<file path="src/rtl/instruction_fetch_unit.sv">
// Instruction fetch unit: PC, combinational imem read port, small fetch FIFO toward decode.
// Optional `IFU_STATIC_PREDICT_EN: backward B-type branches are predicted taken at push time.
module instruction_fetch_unit #(
    parameter logic [31:0] RESET_PC   = 32'h0000_0000,
    parameter int unsigned IMEM_BYTES = 64,
    parameter int unsigned BUF_DEPTH  = 2,
    parameter int unsigned CNT_W      = 32
) (
    input  logic             clk,
    input  logic             reset,
    input  logic             fetch_en,
    output logic [31:0]      read_addr,
    input  logic [31:0]      instruction,
    output logic             if_valid,
    input  logic             if_ready,
    output logic [31:0]      if_instr,
    output logic [31:0]      if_pc,
    input  logic             redirect_valid,
    input  logic [31:0]      redirect_pc,
    input  logic             halt_req,
    output logic             halted,
    output logic             fetch_fault,
    output logic [CNT_W-1:0] fetch_count,
`ifdef IFU_STATIC_PREDICT_EN
    output logic             if_pred_taken,
`endif
    output logic [1:0]       o_dbg_state
);

    localparam int          PTR_W      = $clog2(BUF_DEPTH);
    localparam int          CW         = PTR_W + 1;
    localparam logic [31:0] IMEM_LIMIT = 32'(IMEM_BYTES);

    localparam logic [1:0] S_IDLE  = 2'd0;
    localparam logic [1:0] S_RUN   = 2'd1;
    localparam logic [1:0] S_HALT  = 2'd2;
    localparam logic [1:0] S_FAULT = 2'd3;

    logic [1:0]       r_state;
    logic [31:0]      r_pc;
    logic [PTR_W-1:0] r_wr_ptr;
    logic [PTR_W-1:0] r_rd_ptr;
    logic [CW-1:0]    r_count;
    logic [CNT_W-1:0] r_fetch_count;
    logic [31:0]      r_mem_pc    [BUF_DEPTH];
    logic [31:0]      r_mem_instr [BUF_DEPTH];

    logic [1:0]  w_state_n;
    logic [1:0]  w_mode_n;
    logic        w_valid;
    logic        w_full;
    logic        w_pop;
    logic        w_push;
    logic        w_pc_bad;
    logic        w_redir_bad;
    logic [31:0] w_next_pc;
    logic        w_pred;

    assign w_valid     = (r_count != '0);
    assign w_full      = (r_count == CW'(BUF_DEPTH));
    assign w_pc_bad    = (r_pc[1:0] != 2'b00) || (r_pc >= IMEM_LIMIT);
    assign w_redir_bad = (redirect_pc[1:0] != 2'b00) || (redirect_pc >= IMEM_LIMIT);

    // A flush dominates a same-cycle pop, so the pop is suppressed during redirect.
    assign w_pop  = w_valid && if_ready && !redirect_valid;
    assign w_push = (r_state == S_RUN) && !redirect_valid && !w_pc_bad && (!w_full || w_pop);

`ifdef IFU_STATIC_PREDICT_EN
    logic [31:0] w_b_imm;
    logic        r_mem_pred [BUF_DEPTH];
    assign w_b_imm   = {{19{instruction[31]}}, instruction[31], instruction[7],
                        instruction[30:25], instruction[11:8], 1'b0};
    assign w_pred    = (instruction[6:0] == 7'b1100011) && instruction[31];
    assign w_next_pc = w_pred ? (r_pc + w_b_imm) : (r_pc + 32'd4);
    assign if_pred_taken = w_valid && r_mem_pred[r_rd_ptr];
`else
    assign w_pred    = 1'b0;
    assign w_next_pc = r_pc + 32'd4;
`endif

    // Halt dominates fetch_en identically from IDLE, RUN and HALT.
    assign w_mode_n = halt_req ? S_HALT : (fetch_en ? S_RUN : S_IDLE);

    always_comb begin
        w_state_n = r_state;
        if (redirect_valid) begin
            if (r_state == S_FAULT) begin
                if (!w_redir_bad) w_state_n = fetch_en ? S_RUN : S_IDLE;
            end else begin
                w_state_n = w_mode_n;
            end
        end else if (w_pc_bad || (r_state == S_FAULT)) begin
            w_state_n = S_FAULT;
        end else begin
            w_state_n = w_mode_n;
        end
    end

    always_ff @(posedge clk or negedge reset) begin
        if (!reset) begin
            r_state       <= S_IDLE;
            r_pc          <= RESET_PC;
            r_wr_ptr      <= '0;
            r_rd_ptr      <= '0;
            r_count       <= '0;
            r_fetch_count <= '0;
        end else begin
            r_state <= w_state_n;
            if (redirect_valid) begin
                r_pc     <= redirect_pc;
                r_wr_ptr <= '0;
                r_rd_ptr <= '0;
                r_count  <= '0;
            end else begin
                if (w_push) begin
                    r_pc          <= w_next_pc;
                    r_wr_ptr      <= r_wr_ptr + PTR_W'(1);
                    r_fetch_count <= r_fetch_count + CNT_W'(1);
                end
                if (w_pop) r_rd_ptr <= r_rd_ptr + PTR_W'(1);
                case ({w_push, w_pop})
                    2'b10:   r_count <= r_count + CW'(1);
                    2'b01:   r_count <= r_count - CW'(1);
                    default: r_count <= r_count;
                endcase
            end
        end
    end

    // Storage is not reset; outputs are masked by the occupancy count instead.
    always_ff @(posedge clk) begin
        if (w_push) begin
            r_mem_pc[r_wr_ptr]    <= r_pc;
            r_mem_instr[r_wr_ptr] <= instruction;
`ifdef IFU_STATIC_PREDICT_EN
            r_mem_pred[r_wr_ptr]  <= w_pred;
`endif
        end
    end

    assign read_addr   = r_pc;
    assign if_valid    = w_valid;
    assign if_pc       = w_valid ? r_mem_pc[r_rd_ptr] : 32'd0;
    assign if_instr    = w_valid ? r_mem_instr[r_rd_ptr] : 32'd0;
    assign halted      = (r_state == S_HALT) && !w_valid;
    assign fetch_fault = (r_state == S_FAULT);
    assign fetch_count = r_fetch_count;
    assign o_dbg_state = r_state;

    logic w_unused;
    assign w_unused = w_pred;

endmodule
</file>
<file path="config.mk">
export PLATFORM = asap7
export DESIGN_NAME = instruction_fetch_unit
export DESIGN_NICKNAME = d
export VERILOG_FILES = /design/src/rtl/instruction_fetch_unit.sv
export SDC_FILE = /design/constraint.sdc
export NUM_CORES = 1
export LEC_CHECK = 0
export BUFFER_PORTS_ARGS = -buffer_cell BUFx2_ASAP7_75t_R
export CAP_MARGIN = 20
export CORE_MARGIN = 1
export CORE_UTILIZATION = 60
export CORNER = BC
export CTS_CLUSTER_DIAMETER = 50
export DETAILED_ROUTE_END_ITERATION = 16
export GPL_TIMING_DRIVEN = 0
export PLACE_DENSITY = 0.87
export SETUP_SLACK_MARGIN = 10.0
export SLEW_MARGIN = 5
export SYNTH_ARGS = -nofsm -noshare
export SYNTH_HDL_FRONTEND = slang
export SYNTH_SLANG_ARGS = --single-unit
</file>
<file path="constraint.sdc">
# times in ps, capacitances in fF
create_clock -name clk -period 600 [get_ports clk]
set_clock_uncertainty 20 [all_clocks]
set_input_delay 150 -clock clk [delete_from_list [all_inputs] [get_ports clk]]
set_output_delay 150 -clock clk [all_outputs]
set_load 1 [all_outputs]
</file>
; Word level (Yosys, flattened, before mapping)
; Memory sizes are Yosys's and may differ from the RTL's.
; Cells that the tools add are included.
[op_classes]
addsub = 6
magnitude_cmp = 2
eq_ne = 7
n_mux = 18
bitwise_logic = 1
n_reduce_logical = 21
[ops]
columns = op, n
row1 = $mux 32, 4
row2 = $ge 32x7->1 const B, 2
row3 = $add 32x1->32 const B, 1
row4 = $add 32x3->32 const B, 1
row5 = $mux 2, 6
row6 = $reduce_bool 2->1, 5
row7 = $eq 2x2->1 const B, 4
row8 = $mux 1, 7
row9 = $logic_and 1x1->1, 6
row10 = $eq 2x1->1 const B, 2
row11 = $logic_not 1->1, 4
row12 = $logic_or 1x1->1, 4
row13 = $pmux 2 s2, 1
row14 = $ne 3x3->1 const B, 1
row15 = $reduce_bool 3->1, 1
row16 = $add 1x1->1 const B, 2
row17 = $add 2x1->2 const B, 1
row18 = $reduce_and 2->1, 1
row19 = $sub 2x1->2 const B, 1
row20 = $not 1->1, 1
[word_totals]
ff_bits = 70
ramBits = 128
inputBits = 70
output_inout_bits = 133
memories = 2
[mem_list]
columns = memory, words, width, rd, rd_clocked_by_memory_dff, wr, line
row1 = r_mem_instr, 2, 32, 1, 0, 1, 46  ; logic [31:0] r_mem_instr [BUF_DEPTH];
row2 = r_mem_pc, 2, 32, 1, 0, 1, 45  ; logic [31:0] r_mem_pc [BUF_DEPTH];

; Longest topological paths before layout
; Gate-level depths: netlist (run 1).
[depth]
word_depth = 8
mapped_depth = 7
mapped_depth_nobuf = 5

; Least setup slack after synthesis (run 1)
; OpenSTA, ideal clock, no wires.
[synth_path]
path_kind = input to register
startpoint = input redirect_valid
endpoint = register r_fetch_count[14], in the netlist fetch_count[14]
t_arrival_ps = 296.3
required_time_ps = 564.6
path_slack_ps = 268.3
stages = 7
n_path_buf = 2
path_cell_list = INVx1 -> AO211x2 -> AND5x2 -> BUFx6f -> BUFx12f -> AND4x1 -> XNOR2x1
[synth_between]
elab_chain_len = 5
elab_cells_between_ends = 8
classes_between = 1 x bitwise / 7 x reduce/logical
[synth_rtl]
columns = element, line
row1 = start: declaration, 18  ; input logic redirect_valid,
row2 = $logic_not 1->1, "65, 66"
row3 = $logic_and 1x1->1 (on tied branches), "66, 65"
row4 = $logic_and 1x1->1 or $logic_or 1x1->1 (tied branches), 66  ; assign w_push = (r_state == S_RUN) && !redirect_valid && !w_pc_bad && (!w_full || w_pop);
row5 = $logic_and 1x1->1, 66
row6 = $reduce_and 2->1 (no source line) (*), -
row7 = end signal: assignment, 118  ; r_fetch_count <= r_fetch_count + CNT_W'(1);
row8 = end: declaration, 44  ; logic [CNT_W-1:0] r_fetch_count;
; Every way passes the cells marked *; elsewhere a longest branch is shown, timed or not.
; A chain may end at the register's enable or synchronous reset.

; Final worst setup path (run 1)
[layout_path]
startpoint = register r_count[1]
endpoint = output if_instr[10]
[layout_between]
elab_chain_len = 2
[layout_rtl]
columns = element, line
row1 = start: declaration, 43  ; logic [CW-1:0] r_count;
row2 = start signal: assignment, 122  ; 2'b10: r_count <= r_count + CW'(1);
row3 = start signal: assignment, 123  ; 2'b01: r_count <= r_count - CW'(1);
row4 = start signal: assignment, 124  ; default: r_count <= r_count;
row5 = $reduce_bool 2->1, 59  ; assign w_valid = (r_count != '0);
row6 = $mux 32, 144  ; assign if_instr = w_valid ? r_mem_instr[r_rd_ptr] : 32'd0;
row7 = end: declaration, 16  ; output logic [31:0] if_instr,
; Every way passes these cells.

==> reports/results.ini, run 1 <==
[cts]
post_cts_resized=0
clock_latency_ps=66
root_buffer=BUFx4
cts_buffers=17
clock-sinks=198
cts_tree=done
h-tree-depth=4
post-cts-setup-buffers=0
cts_buffer_depth=2
postCtsHoldBufs=0
path_clk_slew_ps=14

[worst_setup_path]
r2r_slack_ps=337
r2r-end=fetch_count[6]$_DFFE_PN0P_
worstSetupStartpointType=flop
worstPathRequired_ps=430
ff2ff_path_depth=7
critical-path-slowest-cell=DFFASRHQNx1
slowest_delay_ps=59
worstSetupPathType=reg -> out
worstPathMaxFanout=10
worst_r2r_startpoint=r_count[1]$_DFFE_PN0P_
crit_path_end_kind=output port
path_cells=NAND2x1, BUFx2, BUFx2, OA211x2, BUFx2
crit_arrival_ps=249
cpMostUsedCell=BUFx2
crit_path_start=r_count[1]$_DFFE_PN0P_

[sta]
finalSetupTns_ps=0
finalMaxSlewViolations=0
hold_viol=0
setup_viol=0
worst_pin_slew_ps=226.8
slew_headroom=0.2913
period_share=0.6980
timing.fmax_mhz=2388
layout_min_cycle_time_ps=418.8
grt_setup_unrepaired=false
holdWs_ps=16.60

[floorplanning]
row_count=54
start_util=0.6123
ios=203
die_height_um=16.84
die_w_um=16.84
die_area_um2=283.5
core_um2=215.7

[routing]
drc=0
dr.pass1.iters=4
viasPerCell=7.016
drt-initial-drc-count=203
vias=9598
drtAntennaViolNets=0
wirelength_mm=2.784
wl_per_cell_um=2.035

[power_and_ir_drop]
p_sw_mw=0.2541
total_power_mw=0.9572
clkPwrFrac=0.449
leakage_nw=106.8
p_seq_frac=0.491
p_int_mw=0.7030
switching_share=0.2655
vdd_drop_max_mv=2.544
cellPowerDensity_mw_per_mm2=5997
combPwrFrac=0.060

[cells_and_area]
layout_commonest_cell=BUFx2
final_cell_mix=BUFx2, INVx1, DFFHQNx1
fillers=1081
stdcell_area_um2=159.6
area_growth_syn_to_layout_pct=20.85
n_antenna_cell=0
final_layout_size_suffix_gt1_frac=0.4103
nNetsFinal=1317

[placement]
dpl_cell_area_um2=153.0
io_buffers=202
gp_congestion=0.5854
dp_hpwl_mm=2.100

[synthesis]
yosysSeqAreaShare=0.4835
ys_ff_latch=198
avgSynthCellArea_um2=0.1380
synth_cell_types=35
synth_area_um2=132.1
syn_inst=957
yosys_warnings=1
yosys.area.top_type=DFFHQNx1
synthTopCellsByArea=DFFHQNx1, DFFASRHQNx1, OA211x2, OA21x2, NAND2x1
synth_top_area_share=0.2826
synthArstFlopShare=0.3535
synthFlopType=DFFHQNx1

[global_routing]
grt.overflow.total=0
grt_pass1_vias=9273
grt_max_degree=71
track_usage=0.1189
grt_first_pass_wirelength_mm=4.374

[hold_path]
hold_path_depth=1
holdPathEnd=r_mem_pc[0][5]$_DFFE_PP_
min_from=r_mem_pc[0][5]$_DFFE_PP_
hp-class=reg -> reg

[flow_run]
maxCapViolCount=0

[outcome]
status=completed

==> power by group through the flow <==
stage                     Combinational, mW  Sequential (mW)  Clock (mW)
after floorplan                      0.0289            0.484           0
after global placement               0.0561            0.485           0
after detailed placement             0.0565            0.485           0
after CTS                            0.0568            0.471       0.431
after global routing                 0.0599            0.470       0.447
final                                0.0571            0.470       0.430
==> how the worst max path moves through the flow <==
stage,end,slack [ps],cells after the start
floorplan,fetch_count[14]$_DFFE_PN0P_,268,7
global placement,fetch_count[5]$_DFFE_PN0P_,236,8
detailed placement,fetch_count[5]$_DFFE_PN0P_,233,8
CTS,if_instr[2],183,5
global route,if_pc[22],175,5
finish,if_instr[10],181,5
==> Yosys cell counts, types with 9 or more instances <==
library cell  count
AND4x1           14
BUFx3            17
OR4x1            19
XNOR2x1           9
AND3x1           17
DFFHQNx1        128
OA211x2          67
BUFx2            41
OR3x1            20
AO21x1           64
XNOR2x2          18
AND2x2           55
INVx1           141
DFFASRHQNx1      70
NAND2x1          73
OAI21x1          33
NOR2x1           58
OA21x2           71
==> critical path: cells and delay by family (launching register included) <==
| family | cells | cell delay, ps |
|---|---|---|
| buffers and inverters | 3 | 70 |
| flip-flops | 1 | 59 |
| AND/OR/NAND/NOR | 1 | 29 |
| AO/OA/AOI/OAI | 1 | 23 |
==> per-stage QoR <==
stage | std cells | worst slack (ps) | util
final | 1368 | 181.2 | 0.7399
after global routing | 1368 | 175.0 | 0.7399
after CTS | 1368 | 182.8 | 0.7399
after detailed placement | 1336 | 233.4 | 0.7091
after global placement | 1336 | 235.5 | 0.7091
after floorplan | 1026 | 268.3 | -
==> cell families after synthesis <==
kind of cell | share of synthesized area
simple gates | 0.1956
compound gates | 0.1997
buf+inv | 0.08588
flops | 0.4835
xor+xnor | 0.03499
other cells | 0.0003312
==> layout make-up <==
cell class                      instances  area (um^2)  share of cell area
Sequential cell                       198        63.86              0.4001
Multi-Input combinational cell        555        56.83              0.3560
Timing Repair Buffer                  202        14.73             0.09225
Inverter                              141        6.167             0.03864
Buffer                                 62        5.176             0.03243
Clock buffer                           19        4.039             0.02530
Tap cell                              108        3.149             0.01973
Tie cell                               70        3.062             0.01918
Clock inverter                         13        2.610             0.01635
==> sequential cells by signal, summed over array words and instances (netlist names) <==
signal and flops:
r_mem_pc 64, r_rd_ptr 1, r_mem_instr 64, fetch_count 32, o_dbg_state 2, read_addr 32, r_wr_ptr 1, r_count 2
==> layer usage <==
layer  GRT usage  wire length (um)
M7             0                 0
M6             0                 0
M5       0.03788               120
M4       0.05361               383
M3        0.2416              1343
M2        0.2500               937
Power figures use the tool's default switching activity.
==> run 2, diff against run 1 <==
CORE_UTILIZATION = 56   (was 60)
PLACE_DENSITY = 0.82   (was 0.87)
clock period = 425 ps   (was 600 ps; I/O delays follow)
==> reports/results.ini, run 2 (same netlist as run 1, synthesis figures left out) <==
[worst_setup_path]
crit_path_end_kind=output port
cpMostUsedCell=BUFx2
path_buf_inv=3
worstPathMaxFanout=10
critPathTopFamily=buffers and inverters
slowest_delay_ps=59
crit_arrival_ps=246
critical-path-slowest-cell=DFFASRHQNx1
worstSetupPathType=reg -> out
worstPathRequired_ps=299
worstSetupStartpointType=flop
path_cells=NAND2x1, BUFx2, BUFx2, OA211x2, BUFx2

[cells_and_area]
final_cell_mix=BUFx2, INVx1, DFFHQNx1
top_regs=r_mem_instr (64), r_mem_pc (64)
area_growth_syn_to_layout_pct=20.69
stdcell_area_um2=159.4
nNetsFinal=1317
layout_commonest_cell=BUFx2
instances_no_fill=1372
final_layout_size_suffix_gt1_frac=0.4103
n_antenna_cell=0

[floorplanning]
die_area_um2=301.3
die_w_um=17.36
ios=203
row_count=56
start_util=0.5716
core_um2=231.1
die_height_um=17.36

[cts]
cts_buffer_depth=2
clock_latency_ps=64
h-tree-depth=4
path_clk_slew_ps=14
post-cts-setup-buffers=0
cts_buffers=17
postCtsHoldBufs=0
post_cts_resized=0
clock-sinks=198
root_buffer=BUFx4
cts_tree=done

[routing]
wl_per_cell_um=1.993
drt-initial-drc-count=182
dr.pass1.iters=4
drtAntennaViolNets=0
wirelength_mm=2.734
viasPerCell=6.853
vias=9402
drc=0

[global_routing]
use_m4=0.04346
track_usage=0.1099
grt_pass1_vias=8930
grt_max_degree=71
grt.overflow.total=0
grt_first_pass_wirelength_mm=4.300
grt.busiest_layer=M2
grtUsagem3=0.2153
use_m2=0.2503

[power_and_ir_drop]
cellPowerDensity_mw_per_mm2=8566
vdd_drop_max_mv=3.274
leakage_nw=106.9

[placement]
gp_congestion=0.5758
dp_hpwl_mm=2.063
post-place-cells=1340
io_buffers=202
dpl_cell_area_um2=153.1

[hold_path]
hp-class=reg -> reg

[sta]
finalMaxSlewViolations=0
grt_setup_unrepaired=false
finalSetupTns_ps=0
slew_headroom=0.2537
setup_viol=0
hold_viol=0
timing.fmax_mhz=2688
worst_pin_slew_ps=238.8
period_share=0.8753
layout_min_cycle_time_ps=372.0

[flow_run]
maxCapViolCount=0

[outcome]
status=completed

## run 2: changes by cell type in the layout (fill, tap and decap cells not counted), sizes merged
cell and delta:
INV -2, CKINVDC -3, BUF +5
## run 2: power by group
| part | internal [mW] | leakage (nW) | total [mW] | switching [mW] |
|---|---|---|---|---|
| logic | 0.0376 | 74.8 | 0.0802 | 0.0425 |
| registers | 0.654 | 26.7 | 0.664 | 0.00970 |
| clock network | 0.344 | 5.49 | 0.621 | 0.277 |
| total | 1.04 | 107 | 1.37 | 0.330 |
## run 2: worst register-to-register path: stages, from the launching register on
cell and delay (ps):
DFFASRHQNx1 49, AND4x1 33, AND3x1 28, AND5x2 33
BUFx6f 19, BUFx12f 20, AND3x1 28, XNOR2x1 18
## run 2: area by class of cell
type                    instances  area, um^2
fillers                      1248       71.66
flip-flops and latches        198       63.86
multi-input cells             555       56.83
repair buffers                202       14.73
inverters                     141       6.167
plain buffers                  62       5.176
clock buffers                  24       4.972
well taps                     112       3.266
tie cells                      70       3.062
clock inverters                 8       1.341
## run 2: through the flow
| step | hold WS [ps] | power (mW) | util | setup WS, ps |
|---|---|---|---|---|
| after floorplan | 15.17 | 0.7234 | - | 137.1 |
| after global placement | 15.96 | 0.7643 | 0.6625 | 100.4 |
| after CTS | 16.50 | 1.368 | 0.6899 | 51.52 |
| after global routing | 17.28 | 1.392 | 0.6899 | 43.62 |
| after detailed placement | 16.32 | 0.7646 | 0.6625 | 99.88 |
| final | 16.28 | 1.365 | 0.6899 | 53.01 |
## run 2: worst paths after layout
path,from,endpoint,slack [ps],cells after the start
setup reg to reg,read_addr[27]$_DFFE_PN0P_,fetch_count[5]$_DFFE_PN0P_,163,7
hold / removal,r_mem_pc[1][3]$_DFFE_PP_,r_mem_pc[1][3]$_DFFE_PP_,16,1
max in group asynchronous,reset,read_addr[5]$_DFFE_PN0P_,268,1
min in group asynchronous,reset,read_addr[30]$_DFFE_PN0P_,61,1
hold reg to reg,r_mem_pc[1][3]$_DFFE_PP_,r_mem_pc[1][3]$_DFFE_PP_,16,1
setup / recovery,r_count[1]$_DFFE_PN0P_,if_instr[6],53,5
## run 2: routing by layer
layer	wire, um	up-vias
M2	995	5047
M4	324	118
M1	-	3646
M5	103	0
M3	1310	591
M7	0	-
M6	0	0
==> run 3, diff against run 2 <==
ABC_AREA = 1   (was not set)
CORE_UTILIZATION = 57   (was 56)
==> reports/results.ini, run 3 <==
[routing]
drc=0
wirelength_mm=3.063
wl_per_cell_um=1.944
drtAntennaViolNets=0
drt-initial-drc-count=181
dr.pass1.iters=4
vias=10540
viasPerCell=6.690

[global_routing]
grt_first_pass_wirelength_mm=4.850
grt_max_degree=71
grt_pass1_vias=9925
grt.overflow.total=0
track_usage=0.1134

[sta]
worst_slack_ps=33.09
layout_min_cycle_time_ps=391.9
setup_viol=0
hold_viol=0
timing.fmax_mhz=2552
finalSetupTns_ps=0
slew_headroom=0.7995
worst_pin_slew_ps=64.15
finalMaxSlewViolations=0
grt_setup_unrepaired=false
period_share=0.9221

[cts]
clock-sinks=198
postCtsHoldBufs=0
cts_buffers=17
clock_latency_ps=66
post_cts_resized=0
h-tree-depth=4
post-cts-setup-buffers=0
cts_tree=done
path_clk_slew_ps=20
cts_buffer_depth=2
root_buffer=BUFx4

[power_and_ir_drop]
total_power_mw=1.828
clkPwrFrac=0.334
combPwrFrac=0.293
switching_share=0.3125
p_int_mw=1.257
p_sw_mw=0.5715
leakage_nw=115.8
vdd_drop_max_mv=5.222
p_seq_frac=0.373
cellPowerDensity_mw_per_mm2=10270

[worst_setup_path]
path_buf_inv=4
critical-path-slowest-cell=DFFASRHQNx1
worstSetupStartpointType=flop
cpMostUsedCell=BUFx2
r2r_slack_ps=163
slowest_delay_ps=52
critPathTopFamily=buffers and inverters
ff2ff_path_depth=9
crit_arrival_ps=266
r2r-end=read_addr[30]$_DFFE_PN0P_
crit_path_end_kind=output port
worstPathMaxFanout=10
worst_r2r_startpoint=read_addr[14]$_DFFE_PN0P_
worstSetupPathType=reg -> out
path_cells=AND2x2, INVx1, BUFx2, BUFx2, OA21x2, OA21x2, BUFx2
worstPathRequired_ps=299

[synthesis]
synth-compound-area-share=0.2029
yosysSeqAreaShare=0.4292
yosys_warnings=1
synthSimpleGateAreaFrac=0.2276
synthTopCellsByArea=DFFHQNx1, DFFASRHQNx1, OA21x2, INVx1, NOR2x1
synth_comb_area_leader=simple AND/OR/NAND/NOR gates
avgSynthCellArea_um2=0.1289
synthTopCellsByCount=INVx1, OA21x2, DFFHQNx1
synth_top_area_share=0.2509
synthXorXnorAreaFrac=0.02695
synthAdderAreaFrac=0
synthFlopType=DFFHQNx1
syn_inst=1154
synth.most_common_cell=INVx1
synthArstFlopShare=0.3535
yosys.area.top_type=DFFHQNx1
synth_area_um2=148.8
synth_cell_types=36
ys_ff_latch=198

[cells_and_area]
final_layout_size_suffix_gt1_frac=0.4232
final_util=0.6947
stdcell_area_um2=178.1
fillers=1367
layout_commonest_cell=BUFx2
nNetsFinal=1515
n_antenna_cell=0
top_regs=r_mem_instr (64), r_mem_pc (64)
final_cell_mix=BUFx2, INVx1, OA21x2
area_growth_syn_to_layout_pct=19.70

[floorplanning]
row_count=59
die_height_um=18.16
start_util=0.5804
core_um2=256.3
ios=203
die_area_um2=329.6
die_w_um=18.16

[hold_path]
hp-class=in -> async

[placement]
dp_hpwl_mm=2.332
gp_congestion=0.5567
place_ws_ps=104.5
dpl_cell_area_um2=169.9
io_buffers=201

[flow_run]
maxCapViolCount=0

[outcome]
status=completed

## run 3: changes by cell type in the layout (fill, tap and decap cells not counted), sizes merged, moves of 17 or more
cell / previous run / this run
XNOR2: 27 / 1
NOR2: 58 / 89
OR3: 20 / 3
INV: 147 / 220
AND3: 17 / 79
AO21: 64 / 113
XOR2: 1 / 24
AND2: 55 / 76
OA211: 67 / 1
OA21: 71 / 134
## run 3: per-stage QoR
| step | hold slack, ps | std cells |
|---|---|---|
| after floorplan | 18.93 | 1223 |
| after global placement | 20.42 | 1542 |
| after detailed placement | 21.07 | 1542 |
| after CTS | 21.26 | 1574 |
| after global routing | 18.50 | 1576 |
| final | 19.20 | 1576 |
## run 3: area by class of cell
cell class | instances | area (um^2) | share of cell area
Buffer | 68 | 7.217 | 0.04052
Clock inverter | 13 | 3.630 | 0.02038
Clock buffer | 19 | 3.922 | 0.02202
Sequential cell | 198 | 63.86 | 0.3586
Inverter | 217 | 9.594 | 0.05387
Multi-Input combinational cell | 670 | 68.07 | 0.3822
Tap cell | 118 | 3.441 | 0.01932
Timing Repair Buffer | 203 | 15.29 | 0.08588
Tie cell | 70 | 3.062 | 0.01719
## run 3: worst max-delay path by stage
| stage | startpoint | endpoint | slack, ps | cells after the start |
|---|---|---|---|---|
| after floorplan | redirect_valid | r_mem_instr[0][15]$_DFFE_PP_ | 135 | 10 |
| after global placement | r_count[1]$_DFFE_PN0P_ | if_instr[16] | 105 | 7 |
| after detailed placement | r_count[1]$_DFFE_PN0P_ | if_pc[30] | 104 | 7 |
| after CTS | r_count[1]$_DFFE_PN0P_ | if_instr[21] | 35 | 7 |
| after global routing | r_count[1]$_DFFE_PN0P_ | if_pc[30] | 24 | 7 |
| final | r_count[1]$_DFFE_PN0P_ | if_instr[16] | 33 | 7 |
## run 3: cells by family (layout without fill, tap and decap cells)
logic type	after synthesis	in the layout
AND/OR/NAND/NOR	351	351
other	1	70
flip-flops	198	198
XOR/XNOR	25	25
buffers and inverters	285	520
AO/OA/AOI/OAI	294	294
## run 3: power by group through the flow
stage	combinational, mW	clock [mW]	sequential (mW)
finish	0.536	0.610	0.682
global route	0.560	0.635	0.683
CTS	0.536	0.614	0.684
detailed placement	0.534	0	0.704
global placement	0.532	0	0.704
floorplan	0.395	0	0.701
## run 3: layer usage
layer | routed length [um] | global-route usage | vias up
M3 | 1451 | 0.2247 | 655
M6 | 0 | 0 | 0
M2 | 1161 | 0.2703 | 5625
M7 | 0 | 0 | -
M4 | 353 | 0.03720 | 109
M5 | 96 | 0.02432 | 0
M1 | - | - | 4155
